[src/rtl/tm1638_pkg.sv]
// Shared constants, state encoding and byte-select helper for the TM1638 frame scheduler.
package tm1638_pkg;

  localparam logic [7:0] CMD_DATA_WRITE_AI = 8'h40;
  localparam logic [7:0] CMD_ADDR_BASE     = 8'hC0;
  localparam logic [7:0] CMD_DISP_CTRL     = 8'h80;
  localparam int unsigned NUM_ADDR         = 16;

  typedef enum logic [2:0] {IDLE, STB_LOW, SEND, DRAIN, GAP} state_e;

  typedef struct packed {
    logic [7:0] f;
    logic [7:0] s;
    logic [7:0] t;
    logic [7:0] leds;
    logic [2:0] brightness;
    logic       display_on;
  } frame_cfg_t;

  // Index of the final byte in each STB-low segment (segment 1 carries 0xC0 plus NUM_ADDR bytes).
  function automatic logic [4:0] seg_last_idx(input logic [1:0] seg);
    return (seg == 2'd1) ? 5'(NUM_ADDR) : 5'd0;
  endfunction

  function automatic logic [7:0] frame_byte(input logic [1:0] seg, input logic [4:0] idx,
                                            input frame_cfg_t cfg);
    logic [7:0] b;
    logic [3:0] addr;
    b    = 8'h00;
    addr = 4'(idx - 5'd1);
    case (seg)
      2'd0: b = CMD_DATA_WRITE_AI;
      2'd1: begin
        if (idx == 5'd0) begin
          b = CMD_ADDR_BASE;
        end else if (addr[0]) begin
          b = {7'b0, cfg.leds[addr[3:1]]};
        end else begin
          case (addr[3:1])
            3'd0:    b = cfg.f;
            3'd1:    b = cfg.s;
            3'd2:    b = cfg.t;
            default: b = 8'h00;
          endcase
        end
      end
      default: b = CMD_DISP_CTRL | {4'b0, cfg.display_on, cfg.brightness};
    endcase
    return b;
  endfunction

endpackage

[src/rtl/tm1638_frame_scheduler.sv]
// Sequences one TM1638 refresh frame (data cmd, address cmd + 16 bytes, display control)
// as three STB-low windows, feeding bytes to the serializer over valid/ready.
module tm1638_frame_scheduler
  import tm1638_pkg::*;
#(
  parameter int unsigned REFRESH_CYCLES = 1_000_000,
  parameter int unsigned STB_GAP        = 4
) (
  input  logic       clk,
  input  logic       rst,
  input  logic [7:0] F,
  input  logic [7:0] S,
  input  logic [7:0] T,
  input  logic [7:0] leds,
  input  logic [2:0] brightness,
  input  logic       display_on,
  input  logic       update_req,
  input  logic       tx_ready,
  input  logic       tx_idle,
  output logic       tx_valid,
  output logic [7:0] tx_data,
  output logic       strobe,
  output logic       busy,
  output logic       frame_done
);

  localparam bit          RefreshEn   = (REFRESH_CYCLES != 0);
  localparam logic [31:0] RefreshLast = 32'(REFRESH_CYCLES - 1);
  localparam logic [31:0] GapLast     = (STB_GAP > 1) ? 32'(STB_GAP - 1) : 32'd0;

  state_e      state_q, state_d;
  logic [1:0]  seg_q, seg_d;
  logic [4:0]  idx_q, idx_d;
  logic [31:0] gap_q, gap_d;
  logic [31:0] refresh_q, refresh_d;
  logic        pending_q, pending_d;
  frame_cfg_t  cfg_q, cfg_d;
  logic        tx_valid_q, tx_valid_d;
  logic [7:0]  tx_data_q, tx_data_d;
  logic        strobe_q, strobe_d;
  logic        busy_q, busy_d;
  logic        frame_done_q, frame_done_d;
  logic        start;

  always_comb begin
    state_d      = state_q;
    seg_d        = seg_q;
    idx_d        = idx_q;
    gap_d        = gap_q;
    refresh_d    = refresh_q;
    pending_d    = pending_q;
    cfg_d        = cfg_q;
    tx_valid_d   = tx_valid_q;
    tx_data_d    = tx_data_q;
    strobe_d     = strobe_q;
    busy_d       = busy_q;
    frame_done_d = 1'b0;
    start        = 1'b0;

    // Requests outside IDLE collapse into a single pending frame.
    if (update_req && (state_q != IDLE)) pending_d = 1'b1;

    case (state_q)
      IDLE: begin
        start = update_req || pending_q || (RefreshEn && (refresh_q == RefreshLast));
        if (start) begin
          state_d   = STB_LOW;
          strobe_d  = 1'b0;
          busy_d    = 1'b1;
          seg_d     = 2'd0;
          idx_d     = 5'd0;
          pending_d = 1'b0;
          refresh_d = 32'd0;
          cfg_d     = '{f: F, s: S, t: T, leds: leds, brightness: brightness,
                        display_on: display_on};
        end else if (refresh_q != RefreshLast) begin
          refresh_d = refresh_q + 32'd1;
        end
      end
      STB_LOW: begin
        state_d    = SEND;
        tx_valid_d = 1'b1;
        tx_data_d  = frame_byte(seg_q, idx_q, cfg_q);
      end
      SEND: begin
        if (tx_ready) begin
          if (idx_q == seg_last_idx(seg_q)) begin
            tx_valid_d = 1'b0;
            state_d    = DRAIN;
          end else begin
            idx_d     = idx_q + 5'd1;
            tx_data_d = frame_byte(seg_q, idx_q + 5'd1, cfg_q);
          end
        end
      end
      DRAIN: begin
        if (tx_idle) begin
          strobe_d = 1'b1;
          gap_d    = 32'd0;
          state_d  = GAP;
        end
      end
      GAP: begin
        if (gap_q == GapLast) begin
          if (seg_q != 2'd2) begin
            seg_d    = seg_q + 2'd1;
            idx_d    = 5'd0;
            strobe_d = 1'b0;
            state_d  = STB_LOW;
          end else begin
            frame_done_d = 1'b1;
            busy_d       = 1'b0;
            state_d      = IDLE;
          end
        end else begin
          gap_d = gap_q + 32'd1;
        end
      end
      default: state_d = IDLE;
    endcase
  end

  always_ff @(posedge clk or posedge rst) begin
    if (rst) begin
      state_q      <= IDLE;
      seg_q        <= 2'd0;
      idx_q        <= 5'd0;
      gap_q        <= 32'd0;
      refresh_q    <= 32'd0;
      pending_q    <= 1'b0;
      cfg_q        <= '0;
      tx_valid_q   <= 1'b0;
      tx_data_q    <= 8'h00;
      strobe_q     <= 1'b1;
      busy_q       <= 1'b0;
      frame_done_q <= 1'b0;
    end else begin
      state_q      <= state_d;
      seg_q        <= seg_d;
      idx_q        <= idx_d;
      gap_q        <= gap_d;
      refresh_q    <= refresh_d;
      pending_q    <= pending_d;
      cfg_q        <= cfg_d;
      tx_valid_q   <= tx_valid_d;
      tx_data_q    <= tx_data_d;
      strobe_q     <= strobe_d;
      busy_q       <= busy_d;
      frame_done_q <= frame_done_d;
    end
  end

  assign tx_valid   = tx_valid_q;
  assign tx_data    = tx_data_q;
  assign strobe     = strobe_q;
  assign busy       = busy_q;
  assign frame_done = frame_done_q;

endmodule

[config.mk]
export PLATFORM = ihp-sg13g2
export DESIGN_NAME = tm1638_frame_scheduler
export DESIGN_NICKNAME = d
export VERILOG_FILES = /design/src/rtl/tm1638_pkg.sv /design/src/rtl/tm1638_frame_scheduler.sv
export SDC_FILE = /design/constraint.sdc
export NUM_CORES = 1
export LEC_CHECK = 0
export BUFFER_PORTS_ARGS = -buffer_cell sg13g2_buf_1
export CORE_AREA = 24 24 153 207
export DETAILED_ROUTE_END_ITERATION = 12
export DIE_AREA = 0 0 177 231
export PLACE_DENSITY = 0.82
export SETUP_SLACK_MARGIN = 0.3
export SLEW_MARGIN = 20
export SYNTH_ARGS = -nofsm -noshare
export SYNTH_HDL_FRONTEND = slang
export SYNTH_SLANG_ARGS = --single-unit
[constraint.sdc]
create_clock -name clk -period 3.2 [get_ports clk]
set_clock_uncertainty 0.05 [all_clocks]
set_input_delay 0.16 -clock clk [delete_from_list [all_inputs] [get_ports clk]]
set_output_delay 0.16 -clock clk [all_outputs]
set_load 0.1 [all_outputs]
==> impl_results.md, run 1 <==
* Outcome: finished with violations
* Violations in the final reports: max-fanout violations
* Average wire length per cell after detail routing at 30.9 microns
* Count of buffers inserted at the top-level ports at 52
* Share of total power in combinational logic at 24.6%
* Final-layout fill cell count at 987
* Sequential share of power at 43.5%
* CTS max path bufs at 3
* Yosys warning total at 1
* Count of final max-slew check failures at 0
* Area added between synthesis and finish at 19.4%
* Achievable Freq at 486 MHz
* Endpoint class of the critical path: flip-flop
* Number of core rows at 47
* Average size of a mapped cell at 16.1 sq um
* Tmin final at 2.06 ns
* Area leader, netlist: dfrbpq_1
* Share of post-route cells with drive strength above 1 at 5.76%
* N_taps at 0
* Power Density at 432 mW/mm^2
* Final Setup Violations at 0
* Number of sinks on the clock net at 123
* Global placer's final weighted congestion at 0.527
* Drt first-iter violations at 520
* Startpoint Class: flip-flop
* Headroom to the max-slew limit at 76.9%
* Smallest setup slack after layout at 1.14 ns
* LEAKAGE at 605 nW
* Placement Setup Slack at 1.20 ns
* Clock network fraction of total power at 31.9%
* Maximum VDD drop at 5.19 mV
* Final Net Count at 976
* Gate count of the mapped netlist at 791
* Max-cap check violation count at 0
* Type of the worst min-delay path: in -> async
* Total Die Area at 0.0409 sq mm
* Final standard cell count with taps included and fillers excluded at 938
* Total CTS buffers at 49
* Antenna Cells at 0
* Max-fanout violation count at 1
* CP required at 3.40 ns
* Number of H-tree levels at 5
* Antenna violation net count after detailed routing at 0
* Hold_buf cts at 36
* Number of synthesized register bits at 123
* Pin count of the biggest net entering global routing at 17
* Switching Share at 27.8%
* Setup CP Type: reg -> reg
* Post-Syn Area at 0.0127 sq mm
* Setup Fix Bufs, Post-CTS at 0
* Resized cells post-CTS at 0
* Number of antenna violations at the first check in global routing at 0
* Critical path data arrival time at 2.25 ns
* Seq/Total Area, Yosys at 47.3%
* Cells taking the most area after synthesis: dfrbpq_1 47%, mux2_1 7.5%, o21ai_1 5.8%, nand2_1 3.9%, a21o_1 3.0%
* Count of pins on the block boundary at 53
* Switching component of the power at 1.83 mW
* Internal power consumption at 4.74 mW
* Overall routing resource usage at 9.59%
* Via Count at 6919
* Dpl hpwl at 18.9 mm
* Via count of the first global-routing pass at 6551
* Fraction of the cycle the final worst path needs at 64.3%
* Top cell type's share of synthesized area at 47.3%
* Vias/cell at 7.38
* Remaining design rule violation count at 0
* Commonest register cell after synthesis: dfrbpq_1
* Buffer type at the clock tree root: buf_8
* Global-route congestion overflow total at 0
* Distinct cell type count of the synthesized netlist at 32
* Core Area at 0.0229 sq mm
* Worst hold margin at 0.0101 ns
* Count of final hold-check violations at 0
* Initial core utilization at 55.7%
* Width of the die at 177 microns
* Skew-Pair Late Insertion Delay at 0.37 ns
* Final WL at 29.0 mm
* Wire length of the first global-routing pass at 45.5 mm
* Multi-input gate area in the final layout at 0.00596 sq mm
* Number of detailed-route iterations in the first pass at 5
* Final setup TNS at 0 ns
* TritonCTS clock tree: done
* Clock transition at path regs at 0.02 ns
* Setup repair after global routing missed its margin: no
* Number of placed instances, taps included at 848
* Top fanout value on the critical path at 8
* Post-Synthesis Net Count at 832
* Transition time at the pin with the least slew margin at 0.578 ns
* Die boundary height at 231 microns
* Area taken by flip-flops and latches at 0.00603 sq mm
==> layer usage <==
metal / track usage [%] / share of wire (%) / wire length, microns
Metal5: 0 / 0.028 / 8
Metal4: 1.28 / 10 / 2940
Metal3: 12.4 / 38 / 11000
Metal2: 26.2 / 52 / 15000
==> cell usage after synthesis, types with 4 or more instances <==
library cell	n
a22oi_1	15
and3_1	13
or2_1	9
nor2b_1	7
nor3_1	37
inv_1	47
nand3_1	36
nand4_1	31
a21oi_1	38
nor2_1	30
buf_1	43
mux2_1	53
nand3b_1	4
a21o_1	30
o21ai_1	82
and2_1	32
and4_1	4
nand2b_1	13
buf_2	15
nor4_1	30
or3_1	4
a221oi_1	10
dfrbpq_1	123
nand2_1	68
==> cells by family (layout without fill, tap and decap cells) <==
| kind of cell | count (synthesis) | after routing | synth area share [%] |
|---|---|---|---|
| and+or+nand+nor | 325 | 325 | 23.8 |
| DFF | 123 | 123 | 47.3 |
| muxes | 56 | 56 | 8.45 |
| xor gates and xnor gates | 5 | 5 | 0.570 |
| buffers and inverters | 107 | 254 | 5.90 |
| AOI/OAI and AO/OA | 175 | 175 | 14.0 |
==> placed cells by master (no fill, tap or decap), drive strengths merged, types with 31 or more instances in the layout <==
master       instances
nor3                38
a21oi               38
buf                166
o21ai               82
dlygate4sd3         36
nor4                33
and2                32
nand3               36
nand4               31
mux2                53
nor2                31
nand2               68
inv                 52
dfrbpq             123
==> path summary, 6_finish.rpt <==
kind	startpoint	endpoint	slack, ns	cells past startpoint
worst max-delay path	refresh_q[17]	cfg_q[30]	1.14	7
worst min-delay path	rst	gap_q[11]	0.01	2
worst max register to register	refresh_q[17]	cfg_q[30]	1.14	7
worst min register to register	refresh_q[5]	refresh_q[5]	0.25	1
max in group asynchronous	rst	cfg_q[4]	2.24	5
min in group clk	update_req	pending_q	0.03	3
==> registers in the layout, indices dropped and copies added, names as in the netlist, 2 cells and up <==
name and flops:
state_q 3, cfg_q 36, seg_q 2, tx_data 8
idx_q 5, refresh_q 32, gap_q 32
==> area by class of cell <==
cell class                      instances  area share (%)
Clock buffer                           49            9.89
Timing Repair Buffer                  153            9.45
Clock inverter                          5           0.179
Inverter                               47            1.68
Multi-Input combinational cell        561            39.2
Sequential cell                       123            39.6
==> critical path, stage by stage, from the launching register on <==
cell and delay [ns]:
dfrbpq_1 0.20, and3_1 0.16, and3_1 0.13, and4_1 0.12, o21ai_1 0.46, buf_1 0.31
buf_1 0.27, mux2_1 0.23
==> power by group through the flow <==
stage               clock network, mW  registers (mW)  logic [mW]
floorplan                           0            2.90        1.09
global placement                    0            2.83        1.48
detailed placement                  0            2.84        1.51
CTS                              2.08            2.84        1.55
global route                     2.18            2.89        1.73
finish                           2.09            2.86        1.62
==> metrics by stage <==
| stage | area [sq um] | power [mW] | utilization (%) |
|---|---|---|---|
| after global routing | 15200 | 6.81 | 66.6 |
| after floorplan | 12700 | 3.99 | - |
| final | 15200 | 6.57 | 66.6 |
| after CTS | 15200 | 6.47 | 66.6 |
| after global placement | 13100 | 4.31 | 57.3 |
| after detailed placement | 13100 | 4.35 | 57.3 |
No activity file was read; power rests on OpenSTA's default activity.
==> run 2, diff against run 1 <==
--- a/config.mk
+++ b/config.mk
@@ -5,11 +5,12 @@
 export SDC_FILE = /design/constraint.sdc
 export NUM_CORES = 1
 export LEC_CHECK = 0
+export ABC_AREA = 1
 export BUFFER_PORTS_ARGS = -buffer_cell sg13g2_buf_1
-export CORE_AREA = 24 24 153 207
+export CORE_AREA = 24 24 150 203
 export DETAILED_ROUTE_END_ITERATION = 12
-export DIE_AREA = 0 0 177 231
-export PLACE_DENSITY = 0.82
+export DIE_AREA = 0 0 174 227
+export PLACE_DENSITY = 0.83
 export SETUP_SLACK_MARGIN = 0.3
 export SLEW_MARGIN = 20
 export SYNTH_ARGS = -nofsm -noshare
==> constraint.sdc (replaced) <==
create_clock -name clk -period 1.7 [get_ports clk]
set_clock_uncertainty 0.05 [all_clocks]
set_input_delay 0.085 -clock clk [delete_from_list [all_inputs] [get_ports clk]]
set_output_delay 0.085 -clock clk [all_outputs]
set_load 0.1 [all_outputs]
==> run 2 against run 1 <==
  * The run ends with max-fanout violations, negative setup slack unresolved
  * Global-route usage up 4.3 points
  * Clock-buffer cell count up 2
  * Hold slack better by 0.10 ns
  * Synthesized cell count up 0.25%
  * Critical path depth up 9
  * Utilization up 17 points
  * Sequential share of layout area down 6.3 points
  * Via count up 40%
==> impl_results.md, run 2 <==
* Cells taking the most area after synthesis: dfrbpq_1 51%, nand2_1 7.9%, o21ai_1 6.8%, inv_1 6.0%, nand3_1 4.8%
* Cell Area, Placed at 0.0134 sq mm (+2.4%)
* Antenna violation net count after detailed routing at 0 (unchanged)
* Final cell area excluding filler cells at 0.0182 sq mm (+19%)
* Final design utilization at 83.1% (+17 points)
* Final-layout fill cell count at 491 (-50%)
* Endpoint class of the critical path: flip-flop
* Count of final hold-check violations at 0 (unchanged)
* Final Net Count at 1282 (+31%)
* Sequential share of power at 34.1% (-9.4 points)
* Via count of the first global-routing pass at 8080 (+23%)
* LEAKAGE at 473 nW (-22%)
* Registers with the most flip-flops: cfg_q (36), gap_q (32), refresh_q (32)
* Smallest setup slack after layout at -0.950 ns (-2.09 ns)
* Final Setup Violations at 112 (+112)
* N_taps at 0 (unchanged)
* Final setup TNS at -50.30 ns (-50.30 ns)
* Area leader, netlist: dfrbpq_1
* Max-cap check violation count at 0 (unchanged)
* Pin count of the biggest net entering global routing at 17 (unchanged)
* Count of buffers inserted at the top-level ports at 52 (unchanged)
* Wire length of the first global-routing pass at 61.8 mm (+36%)
* Leading cell type in the layout, fill and taps excluded: buf_1
* Vias/cell at 7.77 (+5.4%)
* Setup repair after global routing missed its margin: yes
* Number of flip-flops under the largest register name at 36 (unchanged)
* Power Density at 959 mW/mm^2 (+120%)
* Number of antenna violations at the first check in global routing at 0 (unchanged)
* Total CTS buffers at 49 (unchanged)
* Gate count of the mapped netlist at 793 (+0.25%)
* Global placer's final weighted congestion at 0.533 (+1.1%)
* Commonest register cell after synthesis: dfrbpq_1
* Total routed wire length on the Metal2 layer at 20.6 mm (+37%)
* Type of the worst min-delay path: in -> reg
* Max-fanout violation count at 1 (unchanged)
* Number of sinks on the clock net at 123 (unchanged)
* Top cell type's share of synthesized area at 51.4% (+4.1 points)
* Post-Synthesis Net Count at 834 (+0.24%)
* Transition time at the pin with the least slew margin at 0.443 ns (-0.135 ns)
* Clock transition at path regs at 0.03 ns (about the same)
* Metal4 routed wirelength at 13.9 mm (+370%)
* Worst-case register-to-register setup slack at -0.95 ns (-2.09 ns)
* Clock network fraction of total power at 24.5% (-7.4 points)
* Drt first-iter violations at 1393 (+170%)
* Total Die Area at 0.0395 sq mm (-3.4%)
* Number of H-tree levels at 5 (unchanged)
* Initial core utilization at 53.6% (-2.2 points)
* Share of post-route cells with drive strength above 1 at 28.3% (+22 points)
* Global-route congestion overflow total at 0 (unchanged)
* Antenna Cells at 0 (unchanged)
* Distinct cell type count of the synthesized netlist at 29 (-9.4%)
* Most used cells in the layout excluding fill and tap cells: 279 x buf_1, 110 x dfrbpq_1, 91 x inv_1, 88 x o21ai_1, 80 x nand2_1
* Setup CP Type: reg -> reg
* TritonCTS clock tree: done
* Die boundary height at 227 microns (-1.7%)
* CP required at 1.91 ns (-1.49 ns)
* Outcome: finished with violations
* Via Count at 9684 (+40%)
* Average size of a mapped cell at 14.8 sq um (-8.3%)
* Yosys warning total at 1 (unchanged)
* Seq/Total Area, Yosys at 51.4% (+4.1 points)
* Achievable Freq at 377 MHz (-22%)
* Power Total at 17.4 mW (+170%)
* Number of core rows at 46 (-2.1%)
* Count of pins on the block boundary at 53 (unchanged)
* Overall routing resource usage at 13.9% (+4.3 points)
* Commonest cells in the synthesized netlist: 130 x inv_1, 128 x nand2_1, 123 x dfrbpq_1
* Count of final max-slew check failures at 0 (unchanged)
* Average wire length per cell after detail routing at 42.7 microns (+38%)
* Final WL at 53.2 mm (+84%)
* Headroom to the max-slew limit at 82.3% (+5.4 points)
* Share of total power in combinational logic at 41.4% (+17 points)
* Critical path data arrival time at 2.86 ns (+0.61 ns)
* Top fanout value on the critical path at 4 (-4)
* Remaining design rule violation count at 0 (unchanged)
* Number of detailed-route iterations in the first pass at 5 (unchanged)
* Number of synthesized register bits at 123 (unchanged)
* Violations in the final reports: max-fanout violations, negative setup slack
* Most used standard cell by instance count after synthesis: inv_1
* Switching component of the power at 6.34 mW (+250%)
* Width of the die at 174 microns (-1.7%)
* Buffer type at the clock tree root: buf_8
* Internal power consumption at 11.1 mW (+130%)
* Fraction of the cycle the final worst path needs at 156% (+92 points)
* Maximum VDD drop at 29.6 mV (+470%)
* Area added between synthesis and finish at 55.1%
* Wire length on Metal3 at 18.1 mm (+64%)
* Tmin final at 2.65 ns (+0.594 ns)
* Register ranked first by flip-flop count: cfg_q
* Startpoint Class: flip-flop
* Dpl hpwl at 18.1 mm (-4.3%)
* Core Area at 0.0219 sq mm (-4.3%)
* Post-Syn Area at 0.0117 sq mm (-8.0%)
* CTS max path bufs at 3 (unchanged)
* Switching Share at 36.3% (+8.5 points)
* Skew-Pair Late Insertion Delay at 0.39 ns (+0.02 ns)
[run 2: cell types whose count changed in the layout (fill, tap and decap cells not counted), sizes merged, moves of 13 or more]
cell / delta
buf: +265
inv: +87
nand2: +61
nor2: +40
and2: -27
nor4: -27
a21o: -26
mux2: -26
nand3: +26
nor3: -15
nand2b: -13
[run 2: kinds of logic after synthesis]
group                     synth area share [%]
AOI/OAI and AO/OA                         12.4
xor gates and xnor gates                 0.619
buffers and inverters                     7.74
DFF                                       51.4
muxes                                     4.18
and+or+nand+nor                           23.7
[run 2: metrics by stage]
stage | instances | hold slack [ns] | setup slack [ns]
floorplan | 793 | 0.128 | -0.383
global placement | 975 | 0.199 | -0.225
detailed placement | 975 | 0.209 | -0.298
CTS | 1155 | 0.0462 | -0.327
global route | 1246 | 0.112 | -1.02
finish | 1246 | 0.115 | -0.950
[run 2: cell type report]
| type | count | area [sq um] | share of cell area, % |
|---|---|---|---|
| flip-flops and latches | 123 | 6050 | 33.3 |
| multi-input cells | 514 | 5340 | 29.4 |
| inverters | 134 | 856 | 4.71 |
| clock inverters | 5 | 27.2 | 0.150 |
| clock buffers | 51 | 1520 | 8.35 |
| repair buffers | 419 | 4390 | 24.1 |
[run 2: power by group through the flow]
stage	Combinational (mW)	Sequential (mW)	Clock, mW
floorplan	2.73	5.86	0
global placement	4.03	5.70	0
detailed placement	4.13	5.70	0
CTS	5.19	5.72	3.95
global route	7.34	5.95	4.33
finish	7.21	5.95	4.27
[run 2: repair_timing]
action | 4_1_cts | 5_1_grt
pin swaps | 33 | 80
gates resized for setup | 128 | 142
setup endpoints to repair | 121 | 122
setup buffers | 85 | 91
endpoints found under the hold margin | 42 | 0
hold buffers | 39 | 0
[run 2: path summary, 6_finish.rpt]
kind | start | cells past startpoint | to
max in group asynchronous | rst | 5 | refresh_q[9]
hold reg to reg | gap_q[29] | 2 | gap_q[29]
min in group asynchronous | rst | 3 | gap_q[24]
setup / recovery | gap_q[1] | 16 | gap_q[29]
setup reg to reg | gap_q[1] | 16 | gap_q[29]
hold / removal | tx_ready | 6 | idx_q[2]
[run 2: critical path, stage by stage, from the launching register on]
cell      delay, ns
dfrbpq_2       0.20
nand2_2        0.07
nor3_2         0.11
nand4_1        0.20
nor3_2         0.20
nand4_1        0.18
buf_2          0.13
nor3_2         0.12
nand4_1        0.22
nor3_2         0.17
nand4_1        0.19
nor3_2         0.23
buf_2          0.16
nand2_2        0.09
buf_4          0.11
a21oi_2        0.07
nor2_2         0.04
[run 2: per-layer routing]
metal | GRT usage (%) | share of wire (%) | vias to the layer above
Metal1 | - | - | 3634
Metal4 | 5.05 | 26 | 152
Metal3 | 16.0 | 34 | 1496
Metal2 | 37.7 | 39 | 4402
Metal5 | 0 | 1.1 | -
==> run 3, diff against run 2 <==
--- a/config.mk
+++ b/config.mk
@@ -6,11 +6,11 @@
 export NUM_CORES = 1
 export LEC_CHECK = 0
 export ABC_AREA = 1
-export BUFFER_PORTS_ARGS = -buffer_cell sg13g2_buf_1
-export CORE_AREA = 24 24 150 203
+export CORE_AREA = 24 24 148 200
 export DETAILED_ROUTE_END_ITERATION = 12
-export DIE_AREA = 0 0 174 227
-export PLACE_DENSITY = 0.83
+export DIE_AREA = 0 0 172 224
+export DONT_BUFFER_PORTS = 1
+export PLACE_DENSITY = 0.82
 export SETUP_SLACK_MARGIN = 0.3
 export SLEW_MARGIN = 20
 export SYNTH_ARGS = -nofsm -noshare
==> run 3 against run 2 <==
  * The run still ends with max-fanout violations, negative setup slack unresolved
  * Critical path depth is 2 higher
  * Non-clock buffer count is 45 lower
  * Sequential power grew 3%
  * Power about the same
  * Critical path type unchanged
  * Largest power group unchanged
==> impl_results.md, run 3 (synthesis gave the netlist of run 2 again) <==
* LEAKAGE at 440 nW (-7.1%)
* Startpoint Class: flip-flop
* Drt first-iter violations at 1613 (+16%)
* Setup CP Type: reg -> reg
* Switching component of the power at 6.31 mW (-0.43%)
* Count of final hold-check violations at 0 (unchanged)
* Transition time at the pin with the least slew margin at 0.471 ns (+0.0282 ns)
* Headroom to the max-slew limit at 81.2% (-1.1 points)
* Number of H-tree levels at 5 (unchanged)
* Final Setup Violations at 112 (unchanged)
* Core Area at 0.0211 sq mm (-3.7%)
* Count of pins on the block boundary at 53 (unchanged)
* Total Die Area at 0.0385 sq mm (-2.5%)
* Critical path data arrival time at 2.82 ns (-0.04 ns)
* Via Count at 9474 (-2.2%)
* Number of flip-flops under the largest register name at 36 (unchanged)
* Number of buffer and inverter instances along the worst setup path at 5 (+2)
* Clock transition at path regs at 0.03 ns (about the same)
* Clock network fraction of total power at 24.1% (-0.4 points)
* Final Net Count at 1237 (-3.5%)
* Skew-Pair Late Insertion Delay at 0.39 ns (about the same)
* Width of the die at 172 microns (-1.1%)
* Crit path launch: gap_q[1]
* Via count of the first global-routing pass at 7888 (-2.4%)
* Vias/cell at 7.89 (+1.5%)
* Depth of the most critical reg-to-reg path at 18 (+2)
* Final cell area excluding filler cells at 0.0179 sq mm (-1.4%)
* Cell Area, Placed at 0.0131 sq mm (-2.6%)
* Registers with the most flip-flops: cfg_q (36), gap_q (32), refresh_q (32)
* Cell at the slowest stage of the critical path: nand4_1
* Metal4 routed wirelength at 13.0 mm (-6.4%)
* Overall routing resource usage at 14.3% (+0.44 points)
* Violations in the final reports: max-fanout violations, negative setup slack
* Worst Setup EP: gap_q[22]
* Number of core rows at 45 (-2.2%)
* Antenna violation net count after detailed routing at 0 (unchanged)
* Dpl hpwl at 17.6 mm (-2.6%)
* N_taps at 0 (unchanged)
* Leading cell type in the layout, fill and taps excluded: buf_1
* Switching Share at 36.2% (-0.16 points)
* Power Density at 973 mW/mm^2 (+1.4%)
* Critical R2R Launch: gap_q[1]
* Antenna Cells at 0 (unchanged)
* Maximum VDD drop at 31.2 mV (+5.2%)
* Smallest setup slack after layout at -0.947 ns (+0.00393 ns)
* Fraction of the cycle the final worst path needs at 156% (-0.23 points)
* TritonCTS clock tree: done
* Stage delay of the slowest cell on the critical path at 0.23 ns (about the same)
* Final WL at 52.5 mm (-1.2%)
* Share of post-route cells with drive strength above 1 at 29.2% (+0.98 points)
* Die boundary height at 224 microns (-1.3%)
* Family with the most delay on the worst path: simple AND/OR/NAND/NOR gates
* Internal power consumption at 11.1 mW (+0.28%)
* Wire length of the first global-routing pass at 61.6 mm (-0.22%)
* Count of buffers inserted at the top-level ports at 0 (-100%)
* Pin count of the biggest net entering global routing at 17 (unchanged)
* Achievable Freq at 378 MHz (+0.15%)
* Number of sinks on the clock net at 123 (unchanged)
* Average wire length per cell after detail routing at 43.8 microns (+2.5%)
* Final setup TNS at -54.81 ns (-4.51 ns)
* Remaining design rule violation count at 0 (unchanged)
* Cell repeated most along the worst path: nor3_2
* CP required at 1.88 ns (-0.03 ns)
* Global-route congestion overflow total at 0 (unchanged)
* Number of cells on the critical path at 18 (+2)
* Share of total power in combinational logic at 40.7% (-0.7 points)
* Tmin final at 2.65 ns (-0.00393 ns)
* Top fanout value on the critical path at 2 (-2)
* Initial core utilization at 55.6% (+2.0 points)
* Endpoint class of the critical path: flip-flop
* Max-cap check violation count at 0 (unchanged)
* Global placer's final weighted congestion at 0.480 (-10%)
* Buffer type at the clock tree root: buf_8
* Outcome: finished with violations
* Worst-case register-to-register setup slack at -0.95 ns (about the same)
* Most used cells in the layout excluding fill and tap cells: 241 x buf_1, 102 x dfrbpq_1, 88 x o21ai_1, 87 x inv_1, 81 x nand2_1
* Worst reg2reg path endpoint: gap_q[22]
* CTS max path bufs at 3 (unchanged)
* Area added between synthesis and finish at 53.0%
* Register ranked first by flip-flop count: cfg_q
* Sequential share of power at 35.2% (+1.1 points)
* Setup repair after global routing missed its margin: yes
* Max-fanout violation count at 1 (unchanged)
* Total CTS buffers at 49 (unchanged)
* Critical path cell sequence: nand2_2, nor3_2, nand4_1, nor3_2, nand4_1, nor3_2, nand4_1, buf_1, nor3_2, buf_1, buf_1, buf_2, nand3_1, nor2_2, inv_2, nand2_2, nand3_1, o21ai_1
* Number of detailed-route iterations in the first pass at 5 (unchanged)
* Wire length on Metal3 at 18.5 mm (+1.8%)
* Type of the worst min-delay path: in -> reg
* Count of final max-slew check failures at 0 (unchanged)
* Number of antenna violations at the first check in global routing at 0 (unchanged)
* Total routed wire length on the Metal2 layer at 20.4 mm (-0.66%)
run 3: cell types whose count changed in the layout (fill, tap and decap cells not counted), moves of 2 or more:
| cell | change |
|---|---|
| dfrbpq_2 | +8 |
| inv_1 | -4 |
| buf_1 | -38 |
| inv_2 | -2 |
| inv_8 | +4 |
| inv_4 | +2 |
| buf_2 | -10 |
| buf_8 | +3 |
| dfrbpq_1 | -8 |
run 3: how the worst min path moves through the flow:
| stage | start | end | slack (ns) | depth (start not counted) |
|---|---|---|---|---|
| finish | leds[5] | cfg_q[9] | 0.17 | 2 |
| CTS | S[5] | cfg_q[25] | 0.13 | 3 |
| floorplan | leds[6] | cfg_q[10] | 0.13 | 2 |
| detailed placement | S[6] | cfg_q[26] | 0.13 | 2 |
| global route | brightness[0] | cfg_q[1] | 0.13 | 2 |
| global placement | S[6] | cfg_q[26] | 0.13 | 2 |
run 3: through the flow:
step	std cells	power (mW)	worst slack, ns	hold WS [ns]	util [%]
final	1201	17.4	-0.947	0.170	85.1
after global routing	1201	17.7	-0.990	0.134	85.1
after CTS	1120	14.9	-0.384	0.130	79.7
after detailed placement	937	9.64	-0.359	0.133	62.0
after global placement	936	9.54	-0.213	0.133	61.9
after floorplan	793	8.60	-0.383	0.128	-
run 3: what timing repair did:
item	CTS	global route
gates resized for setup	158	136
endpoints found under the setup margin	120	122
hold endpoints to repair	47	0
setup buffers	87	81
hold buffers	40	0
pin swaps	44	80
run 3: final cells by class:
cell class / count / area, sq um
repair buffers: 374 / 4090
fillers: 428 / 3140
inverters: 134 / 914
clock buffers: 51 / 1520
multi-input cells: 514 / 5310
clock inverters: 5 / 27.2
flip-flops and latches: 123 / 6060
run 3: per-layer routing:
layer   track usage, %  vias to the layer above  part of all wire (%)
Metal5               0                        -                   1.2
Metal4            5.60                      160                    25
Metal3            17.2                     1483                    35
Metal2            36.9                     4284                    39
Metal1               -                     3547                     -
run 3: power by group through the flow:
stage | clock network, mW | registers [mW] | logic, mW
6_report | 4.21 | 6.14 | 7.09
3_3_place_gp | 0 | 5.84 | 3.70
3_5_place_dp | 0 | 5.85 | 3.79
2_1_floorplan | 0 | 5.86 | 2.73
4_1_cts | 3.94 | 5.88 | 5.09
5_1_grt | 4.30 | 6.15 | 7.24
